==> config.mk <==
export PLATFORM = asap7
export DESIGN_NAME = mem_port_arbiter
export DESIGN_NICKNAME = d
export VERILOG_FILES = /design/src/rtl/mem_port_arbiter.sv
export SDC_FILE = /design/constraint.sdc
export NUM_CORES = 1
export LEC_CHECK = 0
export BUFFER_PORTS_ARGS = -buffer_cell BUFx2_ASAP7_75t_R
export CORE_AREA = 1.2 1.2 14.2 14.4
export CORNER = TC
export CTS_CLUSTER_SIZE = 16
export DETAILED_ROUTE_END_ITERATION = 6
export DIE_AREA = 0 0 15.4 15.6
export PLACE_DENSITY_LB_ADDON = 0.2
export SLEW_MARGIN = 0
export SYNTH_ARGS = -nofsm -noshare
export SYNTH_HDL_FRONTEND = slang
export SYNTH_SLANG_ARGS = --single-unit
==> constraint.sdc <==
# times in ps, capacitances in fF
create_clock -name clk -period 610 [get_ports clk]
set_clock_uncertainty 10 [all_clocks]
set_input_delay 61 -clock clk [delete_from_list [all_inputs] [get_ports clk]]
set_output_delay 61 -clock clk [all_outputs]
set_load 2 [all_outputs]
==> src/rtl/mem_port_arbiter.sv <==
// Arbitrates a single-ported unified memory between instruction fetch and load/store.
// MEM has fixed priority; each access runs IDLE -> BUSY_x -> DONE with a bounded wait for ram_ack.
module mem_port_arbiter #(
    parameter int ADDR_W  = 16,
    parameter int DATA_W  = 16,
    parameter int TIMEOUT = 15
) (
    input  logic              clk,
    input  logic              rst,
    input  logic              if_req,
    input  logic [ADDR_W-1:0] if_addr,
    output logic [DATA_W-1:0] if_rdata,
    output logic              if_ready,
    input  logic              mem_rd,
    input  logic              mem_wr,
    input  logic [ADDR_W-1:0] mem_addr,
    input  logic [DATA_W-1:0] mem_wdata,
    output logic [DATA_W-1:0] mem_rdata,
    output logic              mem_ready,
    output logic              ram_req,
    output logic              ram_we,
    output logic [ADDR_W-1:0] ram_addr,
    output logic [DATA_W-1:0] ram_wdata,
    input  logic [DATA_W-1:0] ram_rdata,
    input  logic              ram_ack,
    output logic              stall_if,
    output logic              stall_mem,
    output logic              err
);

    localparam logic [1:0] ST_IDLE     = 2'd0;
    localparam logic [1:0] ST_BUSY_IF  = 2'd1;
    localparam logic [1:0] ST_BUSY_MEM = 2'd2;
    localparam logic [1:0] ST_DONE     = 2'd3;
    localparam logic [3:0] TIMEOUT_M1  = 4'(TIMEOUT - 1);

    logic [1:0]        state_r, state_nx_s;
    logic [3:0]        cnt_r, cnt_nx_s;
    logic              ram_req_r, ram_req_nx_s;
    logic              ram_we_r, ram_we_nx_s;
    logic [ADDR_W-1:0] ram_addr_r, ram_addr_nx_s;
    logic [DATA_W-1:0] ram_wdata_r, ram_wdata_nx_s;
    logic [DATA_W-1:0] if_rdata_r, if_rdata_nx_s;
    logic [DATA_W-1:0] mem_rdata_r, mem_rdata_nx_s;
    logic              if_ready_r, if_ready_nx_s;
    logic              mem_ready_r, mem_ready_nx_s;
    logic              err_r, err_nx_s;
    logic              mem_any_s;
    logic              timeout_s;

    assign mem_any_s = mem_rd | mem_wr;
    // The counter value TIMEOUT-1 marks the last permitted BUSY cycle.
    assign timeout_s = (cnt_r == TIMEOUT_M1);

    // State register.
    always_ff @(posedge clk) begin
        if (rst) begin
            state_r <= ST_IDLE;
        end else begin
            state_r <= state_nx_s;
        end
    end

    // Next-state logic; requests are only considered in IDLE.
    always_comb begin
        state_nx_s = state_r;
        case (state_r)
            ST_IDLE: begin
                if (mem_any_s) begin
                    state_nx_s = ST_BUSY_MEM;
                end else if (if_req) begin
                    state_nx_s = ST_BUSY_IF;
                end else begin
                    state_nx_s = ST_IDLE;
                end
            end
            ST_BUSY_IF, ST_BUSY_MEM: begin
                if (ram_ack || timeout_s) begin
                    state_nx_s = ST_DONE;
                end else begin
                    state_nx_s = state_r;
                end
            end
            ST_DONE: state_nx_s = ST_IDLE;
            default: state_nx_s = ST_IDLE;
        endcase
    end

    // Next values of the registered outputs and wait counter.
    always_comb begin
        cnt_nx_s       = cnt_r;
        ram_req_nx_s   = ram_req_r;
        ram_we_nx_s    = ram_we_r;
        ram_addr_nx_s  = ram_addr_r;
        ram_wdata_nx_s = ram_wdata_r;
        if_rdata_nx_s  = if_rdata_r;
        mem_rdata_nx_s = mem_rdata_r;
        if_ready_nx_s  = 1'b0;
        mem_ready_nx_s = 1'b0;
        err_nx_s       = err_r;
        case (state_r)
            ST_IDLE: begin
                if (mem_any_s) begin
                    ram_req_nx_s   = 1'b1;
                    ram_we_nx_s    = mem_wr;
                    ram_addr_nx_s  = mem_addr;
                    ram_wdata_nx_s = mem_wdata;
                end else if (if_req) begin
                    ram_req_nx_s  = 1'b1;
                    ram_we_nx_s   = 1'b0;
                    ram_addr_nx_s = if_addr;
                end else begin
                    ram_req_nx_s = 1'b0;
                end
            end
            ST_BUSY_IF: begin
                cnt_nx_s = cnt_r + 4'd1;
                if (ram_ack) begin
                    ram_req_nx_s  = 1'b0;
                    if_rdata_nx_s = ram_rdata;
                    if_ready_nx_s = 1'b1;
                end else if (timeout_s) begin
                    ram_req_nx_s  = 1'b0;
                    err_nx_s      = 1'b1;
                    if_rdata_nx_s = {DATA_W{1'b0}};
                    if_ready_nx_s = 1'b1;
                end else begin
                    ram_req_nx_s = 1'b1;
                end
            end
            ST_BUSY_MEM: begin
                cnt_nx_s = cnt_r + 4'd1;
                if (ram_ack) begin
                    ram_req_nx_s   = 1'b0;
                    mem_ready_nx_s = 1'b1;
                    if (!ram_we_r) begin
                        mem_rdata_nx_s = ram_rdata;
                    end else begin
                        mem_rdata_nx_s = mem_rdata_r;
                    end
                end else if (timeout_s) begin
                    ram_req_nx_s   = 1'b0;
                    err_nx_s       = 1'b1;
                    mem_rdata_nx_s = {DATA_W{1'b0}};
                    mem_ready_nx_s = 1'b1;
                end else begin
                    ram_req_nx_s = 1'b1;
                end
            end
            ST_DONE: begin
                cnt_nx_s     = 4'd0;
                ram_req_nx_s = 1'b0;
            end
            default: begin
                cnt_nx_s     = 4'd0;
                ram_req_nx_s = 1'b0;
            end
        endcase
    end

    // Output and counter registers.
    always_ff @(posedge clk) begin
        if (rst) begin
            cnt_r       <= 4'd0;
            ram_req_r   <= 1'b0;
            ram_we_r    <= 1'b0;
            ram_addr_r  <= {ADDR_W{1'b0}};
            ram_wdata_r <= {DATA_W{1'b0}};
            if_rdata_r  <= {DATA_W{1'b0}};
            mem_rdata_r <= {DATA_W{1'b0}};
            if_ready_r  <= 1'b0;
            mem_ready_r <= 1'b0;
            err_r       <= 1'b0;
        end else begin
            cnt_r       <= cnt_nx_s;
            ram_req_r   <= ram_req_nx_s;
            ram_we_r    <= ram_we_nx_s;
            ram_addr_r  <= ram_addr_nx_s;
            ram_wdata_r <= ram_wdata_nx_s;
            if_rdata_r  <= if_rdata_nx_s;
            mem_rdata_r <= mem_rdata_nx_s;
            if_ready_r  <= if_ready_nx_s;
            mem_ready_r <= mem_ready_nx_s;
            err_r       <= err_nx_s;
        end
    end

    assign ram_req   = ram_req_r;
    assign ram_we    = ram_we_r;
    assign ram_addr  = ram_addr_r;
    assign ram_wdata = ram_wdata_r;
    assign if_rdata  = if_rdata_r;
    assign mem_rdata = mem_rdata_r;
    assign if_ready  = if_ready_r;
    assign mem_ready = mem_ready_r;
    assign err       = err_r;
    assign stall_if  = if_req & ~if_ready_r;
    assign stall_mem = mem_any_s & ~mem_ready_r;

endmodule

# Word-level counts from Yosys, hierarchy flattened
# Index checks and enable logic that the tools add are counted.
word_totals:
  output_inout_bits: 71
  reg_bits: 75
  in_bits: 70
  wordCells: 59
classes:
  addsub: 1
  bitwise_logic: 8
  mux: 20
  eq_ne: 6
  reduce_logical: 13
op_table:
  columns: ["cell", "count"]
  rows:
  - ["$mux W16", 6]
  - ["$mux W1", 9]
  - ["$pmux W4 S2", 1]
  - ["$pmux W2 S3", 1]
  - ["$reduce_and A2 Y1", 3]
  - ["$reduce_and A3 Y1", 2]
  - ["$reduce_bool A2 Y1", 3]
  - ["$reduce_or A2 Y1", 3]
  - ["$not A1 Y1", 5]
  - ["$add A4 B1 Y4 const B", 1]
  - ["$eq A2 B2 Y1 const B", 2]
  - ["$eq A4 B4 Y1 const B", 1]
  - ["$mux W2", 2]
  - ["$pmux W1 S3", 1]
  - ["$and A1 B1 Y1", 2]
  - ["$eq A2 B1 Y1 const B", 1]
  - ["$logic_not A2 Y1", 1]
  - ["$ne A2 B1 Y1 const B", 1]
  - ["$ne A2 B2 Y1 const B", 1]
  - ["$logic_or A1 B1 Y1", 1]
  - ["$or A1 B1 Y1", 1]

# Depth between registers and ports, before layout
# Gate-level depths: netlist of run 1.
logic_depth:
  ltp_word: 4
  ltp_mapped: 7
  mapped_depth_nobuf: 4

# Least setup slack after synthesis of run 1
# OpenSTA, ideal clock, no wires.
synth_timing:
  path_kind: "input-to-reg"
  startpoint: "input mem_wr"
  endpoint: "register ram_addr_r[10], in the netlist ram_addr[10]"
  t_arrival_ps: 212.1
  setup_time_ps: 20.1
  path_slack_ps: 367.8
  t_required_ps: 579.9
  path_buffers: 2
  cell_stages: 5
  path_cell_list: "OR2x2 BUFx6f OAI21x1 BUFx2 OA211x2"
synth_between:
  elab_chain_cells: 3
  elab_cells_between_ends: 4
  classes_between: "1 x mux; 1 x bitwise; 2 x reduce/logical"
synth_rtl:
  columns: ["item", "line_no", "rtl"]
  rows:
  - ["start, declared", "15", "input logic mem_wr,"]
  - ["$or A1 B1 Y1 (*)", "51", "assign mem_any_s = mem_rd | mem_wr;"]
  - ["$reduce_bool A2 Y1 (no line)", null, null]
  - ["$reduce_and A2 Y1 (no line)", null, null]
  - ["end signal, assigned", "167", "ram_addr_r <= {ADDR_W{1'b0}};"]
  - ["end signal, assigned", "178", "ram_addr_r <= ram_addr_nx_s;"]
  - ["end, declared", "41", "logic [ADDR_W-1:0] ram_addr_r, ram_addr_nx_s;"]
# Mark *: on every way between the ends. The rest lies on a longest branch, timed or not.
# A chain may end at the register's enable or synchronous reset.

# Worst setup path in the final report of run 1
layout_timing:
  startpoint: "register state_r[0]"
  endpoint: "register ram_addr_r[12], in the netlist ram_addr[12]"
layout_between:
  elab_chain_cells: 2
layout_rtl:
  columns: ["item", "line_no", "rtl"]
  rows:
  - ["start, declared", "37", "logic [1:0] state_r, state_nx_s;"]
  - ["start signal, assigned", "60", "state_r <= state_nx_s;"]
  - ["$logic_not A2 Y1", "101", "case (state_r)"]
  - ["$reduce_and A2 Y1 (no line)", null, null]
# Every way passes these cells.

==> results_dict.tcl, run 1 <==
set metrics [dict create \
    cts_buffers 9 \
    hold_viol_final 0 \
    r2r_end "ram_addr[12]" \
    grt_util_all_layers 0.0572 \
    tightest_slew_ps 282 \
    cp-end-kind "flop" \
    cts_hold_buffers 0 \
    diodes 0 \
    die_height_um 15.6 \
    gp_congestion 0.517 \
    hpwl_um 846 \
    fmax_ghz 2.64 \
    cts_sinks 75 \
    first_pass_iters 2 \
    postSynth.asyncResetShare 0 \
    clk_pin_slew_ps 23 \
    min_period_ps 379 \
    cp_slowest_stage_delay_ps 112 \
    min_to "mem_rdata[0]" \
    syn-num-nets 467 \
    synthFlopType "DFFHQNx1" \
    maxSlewHeadroom 0.118 \
    synth-seq-cells 75 \
    drt_iter0_drc 79 \
    layoutNonFillerInstCount 624 \
    synth_area_um2 49.4 \
    top_usage_layer "M2" \
    clk_latency_ps 63 \
    power.density_nw_per_um2 6030 \
    status "finished, final reports clean" \
    hold_slack_ps 10.7 \
    post_cts_resized 0 \
    area_growth_pct 26.4 \
    numPortBuffers 140 \
    dieArea_um2 240 \
    netlist_instances 397 \
    drv_slew 0 \
    vias 3665 \
    crit_fanout 35 \
    drt-total-wl_um 1120 \
    required_ps 650 \
    drtAntennaViolNets 0 \
    rows 48 \
    drive_gt1_frac 0.428 \
    synthTopCellsByArea "DFFHQNx1 (44%), AO21x1 (9.4%), NAND2x1 (8.8%)" \
    yosysTopAreaCell "DFFHQNx1" \
    grt_pass1_vias 3596 \
    via_per_inst 5.87 \
    io_pins 141 \
    crit_arrival_ps 419 \
    ff2ff_path_depth 4 \
    slowest_stage "OAI21x1" \
    start_util 0.296 \
    synth_common_cells "DFFHQNx1 (75), INVx1 (74), AO21x1 (53), NAND2x1 (50), OA211x2 (34)" \
    r2r_start "state_r[0]" \
    cts_tree "built" \
    hold_path_depth 3 \
    grt_max_degree 42 \
    synth_warnings 1 \
    setup_violations 0 \
    clk_root_buffer_cell "BUFx4" \
    grt_pass1_wl_um 1780 \
    nNetsFinal 593 \
    core-area_um2 167 \
    synth_top_cell_area_share 0.442 \
    worst-r2r-setup-slack_ps 231 \
    fin_crit_sh 0.621 \
    placed_cells 608 \
    post-cts-setup-buffer-count 0 \
    p_leak_uw 0.0554 \
    m4_usage 0.0327 \
    worstSetupPathType "reg2reg" \
    avgSynthCellArea_um2 0.125 \
    path_cells "AND2x2 -> OAI21x1 -> NAND2x1 -> OA211x2" \
    max_cap_viol_count 0 \
    ys_types 23 \
    worstHoldStart "ram_rdata[0]" \
    drc 0 \
    yosysMostFrequentCell "DFFHQNx1" \
    wire_per_inst_um 1.80 \
    gr-usage-m3 0.0951 \
    overflow 0 \
    startpoint_type "flop" \
    seq_area_frac_synth 0.442 \
    die_w_um 15.4 \
    finalSetupTns_ps 0 \
    startpoint "state_r[0]" \
    grt_use_m2 0.127 \
    ctsHtreeMaxLevel 3 \
    hp-class "in2reg" \
    rsz0062_at_grt "no" \
    clockBufferDepth 2 \
    ir_drop_mv 1.54 \
]
worst max-delay path by stage:
stage	to	slack, ps	cells past startpoint
2_1_floorplan	ram_addr[10]	368	5
3_3_place_gp	ram_addr[10]	219	4
3_5_place_dp	ram_addr[15]	212	4
4_1_cts	ram_addr[12]	230	4
5_1_grt	ram_addr[12]	210	4
6_report	ram_addr[12]	231	4
logic make-up (layout without fill, tap and decap cells):
group / count (synthesis) / after routing / share of synthesized area
AO/OA/AOI/OAI: 127 / 127 / 0.270
buffers and inverters: 102 / 233 / 0.114
AND/OR/NAND/NOR: 90 / 90 / 0.165
flip-flops: 75 / 75 / 0.442
XOR/XNOR: 3 / 3 / 0.00973
cells in the final DEF (no fill, tap or decap):
| master | instances |
|---|---|
| INVx3 | 2 |
| AOI21x1 | 16 |
| AO21x1 | 53 |
| OR4x1 | 1 |
| BUFx2 | 140 |
| NAND2x1 | 50 |
| BUFx10 | 2 |
| AND5x1 | 1 |
| DFFHQNx1 | 75 |
| BUFx3 | 2 |
| NOR2x1 | 4 |
| AND4x1 | 1 |
| AND3x1 | 6 |
| XOR2x2 | 3 |
| BUFx4 | 9 |
| INVx1 | 74 |
| OAI21x1 | 20 |
| OA211x2 | 34 |
| OR2x2 | 3 |
| BUFx4f | 3 |
| BUFx24 | 1 |
| OR3x1 | 1 |
| AND5x2 | 1 |
| AND2x2 | 22 |
| AO31x2 | 1 |
| OA21x2 | 3 |
where the power goes:
group / switching (uW) / internal [uW]
Clock: 51.7 / 66.0
Sequential: 8.93 / 164
Combinational: 43.0 / 42.7
Total: 104 / 273
registers in the layout, indices dropped and copies added (netlist names):
signal     flops
if_rdata      16
mem_rdata     16
ram_addr      16
ram_wdata     16
cnt_r          4
state_r        2
err            1
if_ready       1
mem_ready      1
ram_req        1
ram_we         1
worst max-delay path, delay by kind of cell (launching register included):
family,cells,cell delay (ps)
compound gates,2,145
flops,1,93
simple gates,2,106
area by class of cell:
| type | instances | area [um^2] |
|---|---|---|
| fill | 855 | 105 |
| multi-input combinational | 220 | 22.0 |
| sequential | 75 | 21.9 |
| timing repair buffer | 142 | 10.4 |
| inverter | 75 | 3.31 |
| tap | 96 | 2.80 |
| clock buffer | 15 | 2.11 |
| clock inverter | 1 | 0.0729 |
per-layer routing:
layer / vias to the layer above / routed length [um]
M7: - / 0
M6: 0 / 0
M5: 0 / 66
M4: 77 / 116
M3: 205 / 457
M2: 1860 / 482
M1: 1523 / -
per-stage QoR:
stage / util / setup slack (ps) / cell area, um^2 / total power (uW)
2_1_floorplan: - / 368 / 49.4 / 241
3_3_place_gp: 0.361 / 219 / 60.3 / 266
3_5_place_dp: 0.361 / 212 / 60.3 / 266
4_1_cts: 0.374 / 230 / 62.5 / 381
5_1_grt: 0.374 / 210 / 62.5 / 390
6_report: 0.374 / 231 / 62.5 / 377
Note: power is estimated with default switching activity, not from simulation.
==> run 2: changes to the inputs <==
==> constraint.sdc (replaced) <==
# times in ps, capacitances in fF
create_clock -name clk -period 310 [get_ports clk]
set_clock_uncertainty 10 [all_clocks]
set_input_delay 31 -clock clk [delete_from_list [all_inputs] [get_ports clk]]
set_output_delay 31 -clock clk [all_outputs]
set_load 2 [all_outputs]
==> run 2 against run 1 <==
Compared with the run above: core utilization up 3.9 points; routed wire length up 3.9%; first-iteration DRC count down 54%; fmax up 48%; final area up 10%; clock-buffer cell count down 3; highest routed layer unchanged.
==> results_dict.tcl, run 2 (same netlist as run 1, synthesis figures left out) <==
set metrics [dict create \
    worstSetupPathType "reg2reg" \
    hpwl_um 878 \
    vias 4005 \
    wl_m4_um 116 \
    via_per_inst 5.67 \
    worstHoldStart "mem_addr[8]" \
    layoutNonFillerInstCount 706 \
    drive_gt1_frac 0.505 \
    finalSetupTns_ps 0 \
    ir_drop_mv 2.28 \
    worst-r2r-setup-slack_ps 54 \
    grt_util_all_layers 0.0602 \
    fin_crit_sh 0.824 \
    cts_tree "built" \
    drt_iter0_drc 36 \
    drc 0 \
    cts_buffers 9 \
    hold_slack_ps 4.50 \
    clk_latency_ps 65 \
    placed_cells 618 \
    p_int_uw 560 \
    ff2ff_path_depth 5 \
    area_growth_pct 39.5 \
    diodes 0 \
    required_ps 353 \
    gp_congestion 0.519 \
    numPortBuffers 140 \
    drtAntennaViolNets 0 \
    min_period_ps 256 \
    setup_violations 0 \
    first_pass_iters 2 \
    hold_path_depth 3 \
    m3_length_um 505 \
    rows 48 \
    clk_root_buffer_cell "BUFx4" \
    hp-class "in2reg" \
    m2_length_um 476 \
    rsz0062_at_grt "no" \
    dieArea_um2 240 \
    hold_viol_final 0 \
    pwr-share-comb 0.246 \
    r2r_end "ram_addr[15]" \
    multi_input_area_um2 22.0 \
    io_pins 141 \
    layout_commonest_cell "BUFx2" \
    seq_area_um2 21.9 \
    start_util 0.296 \
    core-area_um2 167 \
    crit_arrival_ps 298 \
    startpoint_type "flop" \
    die_height_um 15.6 \
    maxSlewHeadroom 0.653 \
    p_seq_frac 0.433 \
    status "finished, final reports clean" \
    cp-end-kind "flop" \
    clockBufferDepth 2 \
    p_leak_uw 0.0621 \
    tightest_slew_ps 111 \
    ctsHtreeMaxLevel 3 \
    max_cap_viol_count 0 \
    startpoint "state_r[0]" \
    nNetsFinal 675 \
    crit_fanout 12 \
    grt_max_degree 41 \
    min_to "ram_addr[8]" \
    total_power_uw 782 \
    drt-total-wl_um 1170 \
    r2r_start "state_r[0]" \
    p_sw_frac 0.284 \
    grt_pass1_vias 4133 \
    cts_sinks 75 \
    p_clk_frac 0.322 \
    drv_slew 0 \
    p_sw_uw 222 \
    die_w_um 15.4 \
    power.density_nw_per_um2 11300 \
    post-cts-setup-buffer-count 0 \
    overflow 0 \
    wire_per_inst_um 1.65 \
    final_cell_mix "BUFx2 (212), DFFHQNx1 (75), INVx1 (74), AO21x1 (53), NAND2x1 (50)" \
    clk_pin_slew_ps 26 \
    filler_cell_count 893 \
    fmax_ghz 3.91 \
    grt_pass1_wl_um 1880 \
]
run 2: critical path, cell delays in order (launching register included):
cell      delay, ps
DFFHQNx1         57
AND2x2           43
OAI21x1          48
BUFx3            42
NAND2x1          13
OA211x2          27
run 2: through the flow:
step | area, um^2 | setup slack, ps | utilization
floorplan | 49.4 | 67.9 | -
global placement | 61.3 | 37.9 | 0.367
detailed placement | 61.3 | 34.2 | 0.367
CTS | 68.3 | 54.2 | 0.408
global route | 69.0 | 44.0 | 0.412
finish | 69.0 | 54.5 | 0.412
run 2: metal layers:
layer | track usage | part of all wire | vias up
M6 | 0 | 0 | 0
M4 | 0.0330 | 0.099 | 74
M2 | 0.124 | 0.41 | 2019
M1 | - | - | 1687
M5 | 0.0288 | 0.057 | 0
M3 | 0.111 | 0.43 | 225
M7 | 0 | 0 | -
run 2: cell type report:
class,instances,share of cell area
flip-flops and latches,75,0.317
inverters,75,0.0480
multi-input cells,220,0.318
well taps,96,0.0406
repair buffers,224,0.241
clock buffers,12,0.0290
clock inverters,4,0.00592
run 2: what timing repair did:
item                                    CTS  global route
endpoints found under the setup margin    0             0
resized for setup                         0             0
endpoints found under the hold margin    49             9
hold buffers                             63             9
run 2: worst max path at each step:
stage,to,slack [ps],depth (start not counted)
after detailed placement,ram_wdata[15],34,5
after global placement,ram_wdata[11],38,5
after global routing,ram_addr[14],44,5
final,ram_addr[15],54,5
after floorplan,mem_rdata[10],68,7
after CTS,ram_addr[14],54,5
run 2: power by group through the flow:
stage	combinational, uW	clock, uW	sequential (uW)
3_5_place_dp	178	0	351
5_1_grt	203	265	340
3_3_place_gp	178	0	351
4_1_cts	192	257	339
6_report	192	252	339
2_1_floorplan	126	0	349
==> run 3: changes to the inputs <==
--- a/config.mk
+++ b/config.mk
@@ -5,12 +5,13 @@
 export SDC_FILE = /design/constraint.sdc
 export NUM_CORES = 1
 export LEC_CHECK = 0
+export ABC_AREA = 1
 export BUFFER_PORTS_ARGS = -buffer_cell BUFx2_ASAP7_75t_R
-export CORE_AREA = 1.2 1.2 14.2 14.4
+export CORE_AREA = 1.2 1.2 15 15.2
 export CORNER = TC
 export CTS_CLUSTER_SIZE = 16
 export DETAILED_ROUTE_END_ITERATION = 6
-export DIE_AREA = 0 0 15.4 15.6
+export DIE_AREA = 0 0 16.2 16.4
 export PLACE_DENSITY_LB_ADDON = 0.2
 export SLEW_MARGIN = 0
 export SYNTH_ARGS = -nofsm -noshare
==> constraint.sdc (replaced) <==
# times in ps, capacitances in fF
create_clock -name clk -period 210 [get_ports clk]
set_clock_uncertainty 10 [all_clocks]
set_input_delay 21 -clock clk [delete_from_list [all_inputs] [get_ports clk]]
set_output_delay 21 -clock clk [all_outputs]
set_load 2 [all_outputs]
==> run 3 against run 2 <==
Compared with the run above: the flow now finishes with violations (negative setup slack); total power increased by 90%; clock-buffer cell count increased by 2; die area up 11%; register-to-register slack worse by 71 ps; synthesized area rose by 12%; first-iteration DRC count grew 17%; synthesized cell count grew 19%; combinational power rose to 3.2 times the previous value; sequential share of layout area down 4.5 points; critical path depth stayed put; highest routed layer unchanged; routed wire length grew 20%.
==> results_dict.tcl, run 3 <==
set metrics [dict create \
    status "complete, but fails checks" \
    violations "negative setup slack" \
    synth_common_cells "INVx1 (109), DFFHQNx1 (75), NOR2x1 (56), AOI21x1 (38)" \
    layout_commonest_cell "BUFx2" \
    clk_latency_ps 64 \
    critical-path-top-cell-by-count "AO21x1" \
    cp_top_family "flip-flops" \
    wire_per_inst_um 1.67 \
    synth-simple-area-share 0.182 \
    die_w_um 16.2 \
    diodes 0 \
    drt_iter0_drc 42 \
    post-place-ws_ps -14.4 \
    yosysTopAreaCell "DFFHQNx1" \
    pwr-share-comb 0.413 \
    worst-r2r-setup-slack_ps -17 \
    core-area_um2 189 \
    yosysMostFrequentCell "INVx1" \
    grt_pass1_vias 4654 \
    fin_crit_sh 1.08 \
    via_per_inst 5.59 \
    m3_length_um 674 \
    hold_viol_final 0 \
    nNetsFinal 804 \
    synth_compound_area_frac 0.272 \
    layout_setup_ws_ps -16.8 \
    maxSlewHeadroom 0.742 \
    p_sw_frac 0.338 \
    crit_fanout 25 \
    ctsHtreeMaxLevel 3 \
    ys_types 23 \
    placed_cells 714 \
    cp_slowest_stage_delay_ps 73 \
    grt_max_degree 52 \
    power.density_nw_per_um2 18500 \
    start_util 0.294 \
    seq_area_frac_synth 0.393 \
    cts_tree "built" \
    wl_m4_um 106 \
    first_pass_iters 4 \
    numPortBuffers 140 \
    vias 4697 \
    max_cap_viol_count 0 \
    crit_buf_inv 1 \
    slowest_stage "DFFHQNx1" \
    p_clk_frac 0.212 \
    grt_util_all_layers 0.0648 \
    startpoint_type "flop" \
    synth_comb_area_leader "compound AO/OA/AOI/OAI gates" \
    cts_buffers 9 \
    synth_warnings 1 \
    synth_area_um2 55.6 \
    drtAntennaViolNets 0 \
    synthAdderAreaFrac 0 \
    io_pins 141 \
    syn-num-nets 541 \
    cp-end-kind "flop" \
    drt-total-wl_um 1400 \
    setup_violations 58 \
    rows 51 \
    crit_arrival_ps 268 \
    min_period_ps 227 \
    dieArea_um2 266 \
    ir_drop_mv 3.78 \
    clk_pin_slew_ps 25 \
    overflow 0 \
    avgSynthCellArea_um2 0.118 \
    drc 0 \
    clockBufferDepth 2 \
    synthFlopType "DFFHQNx1" \
    rsz0062_at_grt "yes" \
    hold_path_depth 5 \
    filler_cell_count 1009 \
    seq_area_um2 21.9 \
    fmax_ghz 4.41 \
    hpwl_um 1020 \
    synth-seq-cells 75 \
    layoutNonFillerInstCount 841 \
    cts_sinks 75 \
    die_height_um 16.4 \
    required_ps 251 \
    multi_input_area_um2 26.0 \
    hp-class "in2reg" \
    synth_top_cell_area_share 0.393 \
    final_cell_mix "BUFx2 (242), INVx1 (105), DFFHQNx1 (74), NOR2x1 (50), AOI21x1 (38)" \
    synthTopCellsByArea "DFFHQNx1 (39%), NOR2x1 (8.8%), INVx1 (8.6%)" \
    drv_slew 0 \
    netlist_instances 471 \
    gp_congestion 0.540 \
    postSynth.asyncResetShare 0 \
    synth_xor_area_frac 0.00577 \
    clk_root_buffer_cell "BUFx4" \
    tightest_slew_ps 82.4 \
    area_growth_pct 44.5 \
    cp.depth 5 \
    worstSetupPathType "reg2reg" \
    p_int_uw 986 \
    m2_length_um 538 \
    ff2ff_path_depth 5 \
    p_seq_frac 0.375 \
    drive_gt1_frac 0.483 \
    p_sw_uw 504 \
    p_leak_uw 0.0717 \
    path_cells "NAND2x2 -> AO21x1 -> BUFx10 -> AO21x1 -> NOR2x1" \
    grt_pass1_wl_um 2190 \
    highest_layer "M5" \
]
run 3: cell type report:
type / instances / share of cell area
multi-input combinational: 253 / 0.324
sequential: 75 / 0.272
clock buffer: 14 / 0.0227
inverter: 113 / 0.0639
clock inverter: 2 / 0.00181
tap: 102 / 0.0370
timing repair buffer: 282 / 0.278
run 3: repair_timing:
action                     CTS  global route
gates cloned                 1             3
hold buffers               101             2
setup endpoints to repair   53            70
setup buffers                2             2
pin swaps                   10             6
hold endpoints to repair    69             3
resized for setup           15            11
run 3: routing by layer:
| layer | vias to the layer above | track usage |
|---|---|---|
| M7 | - | 0 |
| M6 | 0 | 0 |
| M5 | 0 | 0.0273 |
| M4 | 99 | 0.0229 |
| M3 | 215 | 0.130 |
| M2 | 2388 | 0.136 |
| M1 | 1995 | - |
run 3: worst paths after layout:
kind,from,endpoint
worst max-delay path,state_r[0],ram_addr[8]
worst max register to register,state_r[0],ram_addr[8]
worst min-delay path,ram_rdata[12],if_rdata[12]
worst min register to register,err,err
run 3: stage by stage:
stage / total power [uW] / instance area (um^2) / utilization / TNS [ps] / hold WS, ps
after floorplan: 998 / 56.4 / - / -946 / 18.1
after global placement: 1130 / 69.5 / 0.368 / -378 / 38.5
after detailed placement: 1130 / 69.5 / 0.368 / -458 / 38.5
after CTS: 1490 / 79.5 / 0.421 / -458 / 0.0976
after global routing: 1550 / 80.3 / 0.425 / -958 / 0.0773
final: 1490 / 80.3 / 0.425 / -515 / 2.77
run 3: worst reg2reg max path: cells and delay by family, from the launching register on:
kind / cells / stage delay [ps]
AOI/OAI and AO/OA: 2 / 71
buffers and inverters: 1 / 30
DFF: 1 / 73
and+or+nand+nor: 2 / 30
run 3: cells by family after synthesis:
family | count (synthesis)
XOR/XNOR | 2
AO/OA/AOI/OAI | 143
buffers and inverters | 143
AND/OR/NAND/NOR | 108
flip-flops | 75
run 3: power by group through the flow:
stage          Sequential [uW]  Combinational (uW)  Clock (uW)
2_1_floorplan              576                 423           0
3_3_place_gp               578                 550           0
5_1_grt                    563                 647         336
6_report                   559                 615         316
3_5_place_dp               578                 554           0
4_1_cts                    559                 604         322
